## config.mk

```make
export PLATFORM = ihp-sg13g2
export DESIGN_NAME = ir_cmd_ctrl
export DESIGN_NICKNAME = d
export VERILOG_FILES = /design/src/rtl/ir_cmd_ctrl.sv
export SDC_FILE = /design/constraint.sdc
export NUM_CORES = 1
export LEC_CHECK = 0
export BUFFER_PORTS_ARGS = -buffer_cell sg13g2_buf_2
export CAP_MARGIN = 20
export CORE_UTILIZATION = 55
export DETAILED_ROUTE_END_ITERATION = 8
export PLACE_DENSITY = 0.9
export SETUP_SLACK_MARGIN = 0.3
export SYNTH_ARGS = -nofsm -noshare
export SYNTH_HDL_FRONTEND = slang
export SYNTH_SLANG_ARGS = --single-unit
```

## constraint.sdc

```tcl
create_clock -name sys_clk -period 1.33 [get_ports sys_clk]
set_clock_uncertainty 0.15 [all_clocks]
set_input_delay 0.266 -clock sys_clk [delete_from_list [all_inputs] [get_ports sys_clk]]
set_output_delay 0.266 -clock sys_clk [all_outputs]
set_load 0.005 [all_outputs]
```

## src/rtl/ir_cmd_ctrl.sv

```systemverilog
// IR key-event controller: turns NEC frames and repeat codes into PRESS/HOLD/RELEASE
// events and buffers them in a small FIFO toward a ready/valid consumer.
module ir_cmd_ctrl #(
    parameter int unsigned RELEASE_TIMEOUT = 6_000_000,
    parameter int unsigned HOLD_THRESH     = 3,
    parameter int unsigned HOLD_DIV        = 2,
    parameter int unsigned FIFO_DEPTH      = 4
) (
    input  logic       sys_clk,
    input  logic       sys_rst_n,
    input  logic [7:0] ifr_data,
    input  logic       ifr_valid,
    input  logic       repeat_en,
    input  logic       cmd_ready,
    output logic       cmd_valid,
    output logic [1:0] cmd_type,
    output logic [7:0] cmd_data,
    output logic       overflow,
    output logic       key_active
);

    localparam int unsigned TMR_W   = $clog2(RELEASE_TIMEOUT + 1);
    localparam int unsigned CNT_MAX = (HOLD_THRESH > HOLD_DIV) ? HOLD_THRESH : HOLD_DIV;
    localparam int unsigned CNT_W   = $clog2(CNT_MAX + 1);
    localparam int unsigned PTR_W   = (FIFO_DEPTH > 1) ? $clog2(FIFO_DEPTH) : 1;
    localparam int unsigned FILL_W  = $clog2(FIFO_DEPTH + 1);

    localparam logic [1:0] TYPE_PRESS   = 2'b01;
    localparam logic [1:0] TYPE_HOLD    = 2'b10;
    localparam logic [1:0] TYPE_RELEASE = 2'b11;

    typedef enum logic [1:0] {
        S_IDLE    = 2'd0,
        S_PRESSED = 2'd1,
        S_HELD    = 2'd2
    } state_e;

    typedef struct packed {
        logic [1:0] typ;
        logic [7:0] data;
    } event_t;

    state_e              state_q, state_d;
    logic   [7:0]        key_q, key_d;
    logic   [TMR_W-1:0]  timer_q, timer_d;
    logic   [CNT_W-1:0]  cnt_q, cnt_d;
    logic                pend_q, pend_d;
    logic                rep_q;
    logic                enq_q, enq_d;
    event_t              enq_ev_q, enq_ev_d;
    logic                key_active_q, key_active_d;

    event_t              mem_q [FIFO_DEPTH];
    event_t              mem_d [FIFO_DEPTH];
    logic   [PTR_W-1:0]  wr_ptr_q, wr_ptr_d;
    logic   [PTR_W-1:0]  rd_ptr_q, rd_ptr_d;
    logic   [FILL_W-1:0] fill_q, fill_d;
    logic                cmd_valid_q, cmd_valid_d;
    event_t              cmd_ev_q, cmd_ev_d;
    logic                overflow_q, overflow_d;

    logic                rep_edge;
    logic                fsm_enq;
    event_t              fsm_ev;
    logic   [CNT_W-1:0]  cnt_next;
    logic                pop;
    logic                push;
    logic                full;

    assign rep_edge = repeat_en & ~rep_q;
    assign cnt_next = cnt_q + CNT_W'(1);

    // Key state machine; a pending PRESS after a key change owns the enqueue slot that cycle
    always_comb begin
        state_d  = state_q;
        key_d    = key_q;
        timer_d  = timer_q;
        cnt_d    = cnt_q;
        pend_d   = 1'b0;
        fsm_enq  = 1'b0;
        fsm_ev   = '0;
        unique case (state_q)
            S_IDLE: begin
                if (ifr_valid) begin
                    fsm_enq = 1'b1;
                    fsm_ev  = '{typ: TYPE_PRESS, data: ifr_data};
                    key_d   = ifr_data;
                    timer_d = '0;
                    cnt_d   = '0;
                    state_d = S_PRESSED;
                end
            end
            S_PRESSED, S_HELD: begin
                if (ifr_valid) begin
                    timer_d = '0;
                    cnt_d   = '0;
                    state_d = S_PRESSED;
                    if (ifr_data != key_q) begin
                        fsm_enq = 1'b1;
                        fsm_ev  = '{typ: TYPE_RELEASE, data: key_q};
                        key_d   = ifr_data;
                        pend_d  = 1'b1;
                    end
                end else if (rep_edge) begin
                    timer_d = '0;
                    if ((state_q == S_PRESSED) && (cnt_next == CNT_W'(HOLD_THRESH))) begin
                        fsm_enq = 1'b1;
                        fsm_ev  = '{typ: TYPE_HOLD, data: key_q};
                        cnt_d   = '0;
                        state_d = S_HELD;
                    end else if ((state_q == S_HELD) && (cnt_next == CNT_W'(HOLD_DIV))) begin
                        fsm_enq = 1'b1;
                        fsm_ev  = '{typ: TYPE_HOLD, data: key_q};
                        cnt_d   = '0;
                    end else begin
                        cnt_d = cnt_next;
                    end
                end else if (timer_q == TMR_W'(RELEASE_TIMEOUT - 1)) begin
                    fsm_enq = 1'b1;
                    fsm_ev  = '{typ: TYPE_RELEASE, data: key_q};
                    timer_d = '0;
                    cnt_d   = '0;
                    state_d = S_IDLE;
                end else begin
                    timer_d = timer_q + TMR_W'(1);
                end
            end
            default: state_d = S_IDLE;
        endcase

        enq_d        = pend_q | fsm_enq;
        enq_ev_d     = pend_q ? '{typ: TYPE_PRESS, data: key_q} : fsm_ev;
        key_active_d = (state_d != S_IDLE);
    end

    // Event FIFO with registered head; a full queue still accepts when the head pops
    always_comb begin
        pop        = cmd_valid_q & cmd_ready;
        full       = (fill_q == FILL_W'(FIFO_DEPTH));
        push       = enq_q & (~full | pop);
        overflow_d = enq_q & full & ~pop;

        mem_d = mem_q;
        if (push) begin
            mem_d[wr_ptr_q] = enq_ev_q;
        end

        rd_ptr_d = rd_ptr_q;
        if (pop) begin
            rd_ptr_d = (rd_ptr_q == PTR_W'(FIFO_DEPTH - 1)) ? '0 : rd_ptr_q + PTR_W'(1);
        end
        wr_ptr_d = wr_ptr_q;
        if (push) begin
            wr_ptr_d = (wr_ptr_q == PTR_W'(FIFO_DEPTH - 1)) ? '0 : wr_ptr_q + PTR_W'(1);
        end

        fill_d = fill_q;
        if (push && !pop) begin
            fill_d = fill_q + FILL_W'(1);
        end else if (!push && pop) begin
            fill_d = fill_q - FILL_W'(1);
        end

        cmd_valid_d = (fill_d != '0);
        if (fill_d == '0) begin
            cmd_ev_d = '0;
        end else if (push && (wr_ptr_q == rd_ptr_d)) begin
            cmd_ev_d = enq_ev_q;
        end else begin
            cmd_ev_d = mem_q[rd_ptr_d];
        end
    end

    always_ff @(posedge sys_clk or negedge sys_rst_n) begin
        if (!sys_rst_n) begin
            state_q      <= S_IDLE;
            key_q        <= '0;
            timer_q      <= '0;
            cnt_q        <= '0;
            pend_q       <= 1'b0;
            rep_q        <= 1'b0;
            enq_q        <= 1'b0;
            enq_ev_q     <= '0;
            key_active_q <= 1'b0;
            mem_q        <= '{default: '0};
            wr_ptr_q     <= '0;
            rd_ptr_q     <= '0;
            fill_q       <= '0;
            cmd_valid_q  <= 1'b0;
            cmd_ev_q     <= '0;
            overflow_q   <= 1'b0;
        end else begin
            state_q      <= state_d;
            key_q        <= key_d;
            timer_q      <= timer_d;
            cnt_q        <= cnt_d;
            pend_q       <= pend_d;
            rep_q        <= repeat_en;
            enq_q        <= enq_d;
            enq_ev_q     <= enq_ev_d;
            key_active_q <= key_active_d;
            mem_q        <= mem_d;
            wr_ptr_q     <= wr_ptr_d;
            rd_ptr_q     <= rd_ptr_d;
            fill_q       <= fill_d;
            cmd_valid_q  <= cmd_valid_d;
            cmd_ev_q     <= cmd_ev_d;
            overflow_q   <= overflow_d;
        end
    end

    assign cmd_valid  = cmd_valid_q;
    assign cmd_type   = cmd_ev_q.typ;
    assign cmd_data   = cmd_ev_q.data;
    assign overflow   = overflow_q;
    assign key_active = key_active_q;

endmodule
```

## ihp-sg13g2_excerpts/config.mk

```make
# Excerpt of ihp-sg13g2/config.mk
# A value set with ?= is a default, which the design's own settings replace.
export DONT_USE_CELLS += \
sg13g2_lgcp_1 \
sg13g2_sighold \
sg13g2_slgcp_1 \
sg13g2_dfrbp_2
export MIN_ROUTING_LAYER    ?= Metal2
export MAX_ROUTING_LAYER    ?= Metal5
```

## ihp-sg13g2_excerpts/tech.lef

```lef
# Excerpt of ihp-sg13g2/lef/sg13g2_tech.lef
LAYER Metal1
  TYPE ROUTING ;
  DIRECTION HORIZONTAL ;
  PITCH 0.42 ;
  WIDTH 0.16 ;
END Metal1
LAYER Metal2
  TYPE ROUTING ;
  DIRECTION VERTICAL ;
  PITCH 0.48 ;
  WIDTH 0.20 ;
END Metal2
LAYER Metal3
  TYPE ROUTING ;
  DIRECTION HORIZONTAL ;
  PITCH 0.42 ;
  WIDTH 0.20 ;
END Metal3
LAYER Metal4
  TYPE ROUTING ;
  DIRECTION VERTICAL ;
  PITCH 0.48 ;
  WIDTH 0.20 ;
END Metal4
LAYER Metal5
  TYPE ROUTING ;
  DIRECTION HORIZONTAL ;
  PITCH 0.42 ;
  WIDTH 0.20 ;
END Metal5
# Excerpt of ihp-sg13g2/lef/sg13g2_stdcell.lef
SITE CoreSite
  CLASS CORE ;
  SIZE 0.48 BY 3.78 ;
END CoreSite
```

## ihp-sg13g2_excerpts/setRC.tcl

```tcl
# Excerpt of ihp-sg13g2/setRC.tcl
# kohm/um and pF/um, for estimates until the routed wires are extracted.
set_layer_rc -layer Metal2 -resistance 2.53519E-03 -capacitance 1.69121E-04
set_layer_rc -layer Metal3 -resistance 1.54329E-03 -capacitance 1.82832E-04
set_layer_rc -layer Metal4 -resistance 6.31424E-04 -capacitance 1.66454E-04
set_layer_rc -layer Metal5 -resistance 6.84051E-04 -capacitance 8.57431E-05
set_wire_rc -signal -resistance 2.07259E-03 -capacitance 1.73072E-04
set_wire_rc -clock -resistance 2.48603E-03 -capacitance 1.44812E-04
```

## ihp-sg13g2_excerpts/cells.lib

```liberty
/* An excerpt, not the whole library; the values are those that the flow read. It holds, for a
   selection of cell families, the type with the most total area after synthesis. It also covers
   part of the worst setup path after layout. Some of that path's arcs have their delay table, with
   only the index points near the path's slews and loads. Other cells, attributes and tables are
   omitted. */
/* ihp-sg13g2/lib/sg13g2_stdcell_typ_1p20V_25C.lib */
library (sg13g2_stdcell_typ_1p20V_25C) {
  delay_model : table_lookup;
  capacitive_load_unit (1,pf);
  leakage_power_unit : "1pW";
  time_unit : "1ns";
  voltage_unit : "1V";
  nom_temperature : 25;
  nom_voltage : 1.2;
  operating_conditions (sg13g2_stdcell_typ_1p20V_25C) {
    process : 1;
    temperature : 25;
    voltage : 1.2;
  }
  lu_table_template (TIMING_DELAY_7x7ds1) {
    variable_1 : input_net_transition;
    variable_2 : total_output_net_capacitance;
  }
  cell (sg13g2_a21oi_2) {
    area : 14.5152;
    pin (Y) {
      direction : "output";
      function : "!((A1*A2)+B1)";
      timing () {
        related_pin : "A1";
        timing_sense : negative_unate;
        timing_type : combinational;
        cell_rise (TIMING_DELAY_7x7ds1) {
          index_1 ("0.0186, 0.0966, 0.174");
          index_2 ("0.001, 0.0468");
          values ( \
            "0.0426892, 0.17852", \
            "0.0672979, 0.210893", \
            "0.0802396, 0.238021" \
          );
        }
      }
    }
    pin (A1) {
      direction : "input";
      capacitance : 0.00581304;
    }
    pin (A2) {
      direction : "input";
      capacitance : 0.00608028;
    }
    pin (B1) {
      direction : "input";
      capacitance : 0.00564011;
    }
  }
  cell (sg13g2_buf_1) {
    area : 7.2576;
    pin (X) {
      direction : "output";
      function : "A";
      timing () {
        related_pin : "A";
        timing_sense : positive_unate;
        timing_type : combinational;
        cell_rise (TIMING_DELAY_7x7ds1) {
          index_1 ("0.0966, 0.174");
          index_2 ("0.001, 0.0234");
          values ( \
            "0.0829743, 0.149228", \
            "0.103788, 0.170779" \
          );
        }
      }
    }
    pin (A) {
      direction : "input";
      capacitance : 0.00226339;
    }
  }
  cell (sg13g2_dfrbpq_1) {
    area : 48.9888;
    cell_leakage_power : 510.516;
    pin (Q) {
      direction : "output";
      function : "IQ";
      timing () {
        related_pin : "CLK";
        timing_sense : non_unate;
        timing_type : rising_edge;
        cell_rise (TIMING_DELAY_7x7ds1) {
          index_1 ("0.0186, 0.0966");
          index_2 ("0.001, 0.0234");
          values ( \
            "0.156312, 0.221556", \
            "0.193883, 0.259702" \
          );
        }
      }
    }
    pin (CLK) {
      direction : "input";
      capacitance : 0.00276968;
    }
    pin (D) {
      direction : "input";
      capacitance : 0.00141962;
    }
    pin (RESET_B) {
      direction : "input";
      capacitance : 0.00508666;
    }
    ff (IQ,IQN) {
      clear : "RESET_B'";
      clocked_on : "CLK";
      next_state : "D";
    }
  }
  cell (sg13g2_mux2_1) {
    area : 18.144;
    cell_leakage_power : 246.339;
    pin (X) {
      direction : "output";
      function : "(!S*A0)+(S*A1)";
    }
    pin (A0) {
      direction : "input";
      capacitance : 0.00278055;
    }
    pin (A1) {
      direction : "input";
      capacitance : 0.00288461;
    }
    pin (S) {
      direction : "input";
      capacitance : 0.00505031;
    }
  }
  cell (sg13g2_o21ai_1) {
    area : 9.072;
    cell_leakage_power : 126.64;
    pin (Y) {
      direction : "output";
      function : "!((A1+A2)*B1)";
      timing () {
        related_pin : "A2";
        timing_sense : negative_unate;
        timing_type : combinational;
        cell_fall (TIMING_DELAY_7x7ds1) {
          index_1 ("0.0186, 0.0966");
          index_2 ("0.001, 0.0234");
          values ( \
            "0.0393224, 0.133673", \
            "0.0625656, 0.168741" \
          );
        }
      }
    }
    pin (A1) {
      direction : "input";
      capacitance : 0.00337155;
    }
    pin (A2) {
      direction : "input";
      capacitance : 0.0033406;
    }
    pin (B1) {
      direction : "input";
      capacitance : 0.00320963;
    }
  }
}
```

## Cells and area after synthesis, for the excerpt's cell types

Cells by type:

| cell type | count | area of all instances (sq um) |
|---|---|---|
| dfrbpq_1 | 108 | 5,290.8 |
| mux2_1 | 58 | 1,052.4 |
| o21ai_1 | 41 | 372.0 |
| buf_1 | 30 | 217.7 |
| a21oi_2 | 1 | 14.5 |
| types not in the excerpt (29) | 321 | 3,218.2 |
| all cells | 559 | 10,165.6 |

## Worst setup path after layout, arc by arc

With extracted wires. A load is pins plus wire; the timer also models wire resistance, so a delay can differ from the table's value at that load.

| start of the path | value |
|---|---|
| path kind | flip-flop to flip-flop |
| clock arrival at the launching flip-flop | 0.3425 ns |

Arc by arc:

| cell type | timing arc | edge in and out | wire delay to the input (ns) | slew at the input (ns) | load capacitance (pF) | cell delay (ns) | arrival at the output (ns) |
|---|---|---|---|---|---|---|---|
| dfrbpq_1 | CLK to Q | rise to rise | 0.0000 | 0.0368 | 0.0097 | 0.1905 | 0.5331 |
| nand4_1 | D to Y | rise to fall | 0.0001 | 0.0491 | 0.0122 | 0.1826 | 0.7158 |
| buf_4 | A to X | fall to fall | 0.0002 | 0.1640 | 0.0240 | 0.1379 | 0.8539 |
| or2_2 | A to X | fall to fall | 0.0002 | 0.0371 | 0.0183 | 0.1574 | 1.0115 |
| or4_1 | D to X | fall to fall | 0.0004 | 0.0542 | 0.0140 | 0.2027 | 1.2146 |
| a21oi_2 | A1 to Y | fall to rise | 0.0002 | 0.0770 | 0.0349 | 0.1655 | 1.3803 |
| buf_1 | A to X | rise to rise | 0.0007 | 0.1676 | 0.0043 | 0.1120 | 1.4929 |
| o21ai_1 | A2 to Y | rise to fall | 0.0000 | 0.0329 | 0.0045 | 0.0585 | 1.5514 |

| end of the path | value |
|---|---|
| arrival time | 1.5515 ns |
| required time | 1.4052 ns |
| path slack | -0.1463 ns |

==> results.md <==
* Run status: complete, but fails checks
* Failing checks: fanout limit, setup timing
* First-pass GRT wire length at 35440 um
* CP Capture Type: flip-flop
* Die Wd at 171.0 um
* DRC at 0
* Worst path slowest cell: or4_1
* Slew @ Worst Pin at 0.2456 ns
* Max_slew headroom at 90.21%
* Pwr dens at 910.1 mW/mm2
* Clock Tree Root: buf_4
* H-tree depth at 4
* Comb power frac at 33.6%
* Max-fanout violation count at 1
* Worst R2R Path Depth at 7
* Layout area overhead at 30.23%
* Sw Share at 25.61%
* Clock Latency Late Sink at 0.35 ns
* Worst hold path type: input pin to flip-flop
* Max Slew Vio Count at 0
* Cell area after layout at 0.01324 mm2
* Core region area at 0.01791 mm2
* Crit-path cells: nand4_1 > buf_4 > or2_2 > or4_1 > a21oi_2 > buf_1 > o21ai_1
* Die area at 0.02923 mm2
* Crit path max fanout at 6
* N_diodes at 0
* Internal Power at 8.963 mW
* P_leak at 418.7 nW
* WL Metal2 at 12400 um
* Metal3 wire length at 8687 um
* Drt wl/cell at 29.31 um
* Row cnt at 35
* Arr. time, crit path at 1.55 ns
* Fillers at 658
* Synthesized flop and latch total at 108
* Vias per cell at 6.835
* DRT Pass-1 Iters at 4
* Number of global-route vias before repair at 5090
* Register clock-pin slew on the reported worst setup and hold paths at 0.04 ns
* Gr ovfl total at 0
* Inst Count DP at 682
* Total length of routed wires at 23480 um
* Netlist Area Pre-Place at 0.01017 mm2
* Antenna violations before repair at 0
* Worst Setup Slack, final at -0.1463 ns
* Worst Min Path Start: ifr_data[2]
* Crit Path Class: flip-flop to flip-flop
* CTS tree: built
* WHS Path Cells at 4
* RSZ-0062 raised after global routing: yes
* Nets at 802
* Period utilization at 111.0%
* DR WL Metal4 at 2392 um
* N_taps at 0
* Antenna-violating nets left at 0
* Final Non-Filler Cells at 801
* Setup violators final at 44
* Synthesis Warnings at 1
* CTS buffer count at 17
* Worst R2R Setup Slack at -0.15 ns
* Tmin final at 1.476 ns
* Startpoint types: flip-flop
* Max incr delay on CP at 0.20 ns
* Peak VDD IR at 15.94 mV
* Sequential share of the synthesized area at 52.05%
* Cell count after synthesis at 559
* Clk sinks at 108
* Fraction of layout cells with a size suffix above 1 at 24.84%
* Clock Path Buffers at 2
* Prevailing post-synth register cell: dfrbpq_1
* Clock share of power at 15.4%
* Die Ht at 171.0 um
* DP Wirelength at 14180 um
* Most frequent cells in the layout: 153 x buf_1, 83 x dfrbpq_1, 61 x buf_2, 57 x mux2_1, 45 x buf_8
* Largest net degree at the start of global routing at 17
* Switching pwr at 3.086 mW
* Buffers added on ports at 25
* Final Hold Fails at 0
* Vias after detailed routing at 5475
* Starting DRC count in detailed routing at 458
* Avg Synthesized Cell Area at 18.19 um2
* Reg2Reg Launch Point: timer_q[0]
* Yosys cell types at 34
* Max capacitance violation total at 0
* Worst path required time at 1.41 ns
* Fmax at 677.4 MHz
* Commonest non-fill, non-tap cell in the layout: buf_1
* Hold Path End: enq_ev_q[2]
* Sequential power share at 51.1%
* Starting density of the core at 56.77%
* Num ports at 26
* Critical R2R Capture: cnt_q[1]
* Total GRT Usage at 10.74%
* Routability cong. at 0.4646
* DP Area at 0.01142 mm2
* Post-Syn Nets at 572
-- routing by layer --
layer / up-vias / track usage, % / share of wire [%]
Metal1: 2541 / - / -
Metal2: 2533 / 29.56 / 53
Metal3: 401 / 14.37 / 37
Metal4: 0 / 0.8281 / 10
Metal5: - / 0 / 0
-- worst max path at each step --
stage | cells after the start | endpoint | slack (ns) | from
detailed placement | 9 | cmd_data[2] | -0.24 | cmd_ready
global route | 7 | cnt_q[1] | -0.19 | timer_q[0]
finish | 7 | cnt_q[1] | -0.15 | timer_q[0]
floorplan | 7 | cnt_q[0] | -0.09 | timer_q[0]
CTS | 8 | state_q[0] | -0.02 | timer_q[5]
global placement | 7 | key_q[6] | -0.15 | ifr_data[1]
-- kinds of logic (layout without fill, tap and decap cells) --
kind of cell	count (synthesis)	after routing	share of synthesized area [%]
AND/OR/NAND/NOR	199	199	17.90
flip-flops	108	108	52.05
AO/OA/AOI/OAI	103	103	11.11
buffers and inverters	65	307	4.873
multiplexers	58	58	10.35
XOR/XNOR	26	26	3.712
-- metrics by stage --
stage               setup slack [ns]  hold slack, ns  utilization, %  total power, mW  TNS (ns)
floorplan                   -0.09318          0.1237               -            8.395   -0.5511
global placement             -0.1526          0.1533           63.75            9.098    -3.042
detailed placement           -0.2428          0.1625           63.79            9.345    -6.105
CTS                         -0.01987         0.01720           71.37            11.66   -0.1929
global route                 -0.1878        0.005478           73.93            12.51    -5.319
finish                       -0.1463         0.02333           73.93            12.05    -2.878
-- layout make-up --
class | instances | area [um2] | share of cell area (%)
flip-flops and latches | 108 | 5336 | 40.30
multi-input cells | 386 | 4556 | 34.41
repair buffers | 254 | 2738 | 20.68
clock buffers | 27 | 464.5 | 3.508
inverters | 22 | 123.4 | 0.9319
clock inverters | 4 | 21.77 | 0.1645
-- power by group through the flow --
stage                     Sequential, mW  Combinational (mW)  Clock (mW)
final                               6.15                4.05        1.85
after detailed placement            6.14                3.20           0
after CTS                           6.11                3.72        1.83
after global routing                6.21                4.31        1.99
after global placement              6.07                3.03           0
after floorplan                     5.97                2.43           0
-- sequential cells by signal, summed over array words and instances (netlist names) --
name	cells
rd_ptr_q	2
cmd_data	8
key_active	1
enq_ev_q	10
pend_q	1
cmd_type	2
key_q	8
fill_q	3
cmd_valid	1
overflow	1
rep_q	1
timer_q	23
wr_ptr_q	2
state_q	2
cnt_q	2
mem_q	40
enq_q	1
-- critical path: cells and delay by family, from the launching register on --
family,cells,cell delay (ns)
DFF,1,0.19
and+or+nand+nor,3,0.54
buffers and inverters,2,0.25
AOI/OAI and AO/OA,2,0.23
-- Yosys cell counts, drive strengths merged (2+ instances only) --
master,n,area share (%)
dfrbpq,108,52
mux2,58,10
buf,43,3.7
o21ai,41,3.7
nand2,40,2.9
nor2,39,2.8
nand3,32,2.9
and2,22,2.0
inv,22,1.2
a221oi,21,3.0
a21o,14,1.7
a22oi,14,1.5
xor2,14,2.0
a21oi,13,1.2
xnor2,12,1.7
nand4,11,1.2
nor2b,10,0.89
nor4,10,1.6
nor3,9,0.87
nand2b,7,0.62
or2,6,0.55
nand3b,5,0.62
or3,4,0.50
and4,2,0.29
-- what timing repair did --
action / in CTS / in global routing
setup buffers: 57 / 29
setup endpoints to repair: 107 / 118
hold buffers: 2 / 0
cloned: 0 / 0
resized for setup: 63 / 53
hold endpoints to repair: 2 / 0
pin swaps: 61 / 66
Note: power is estimated with default switching activity, not from simulation.
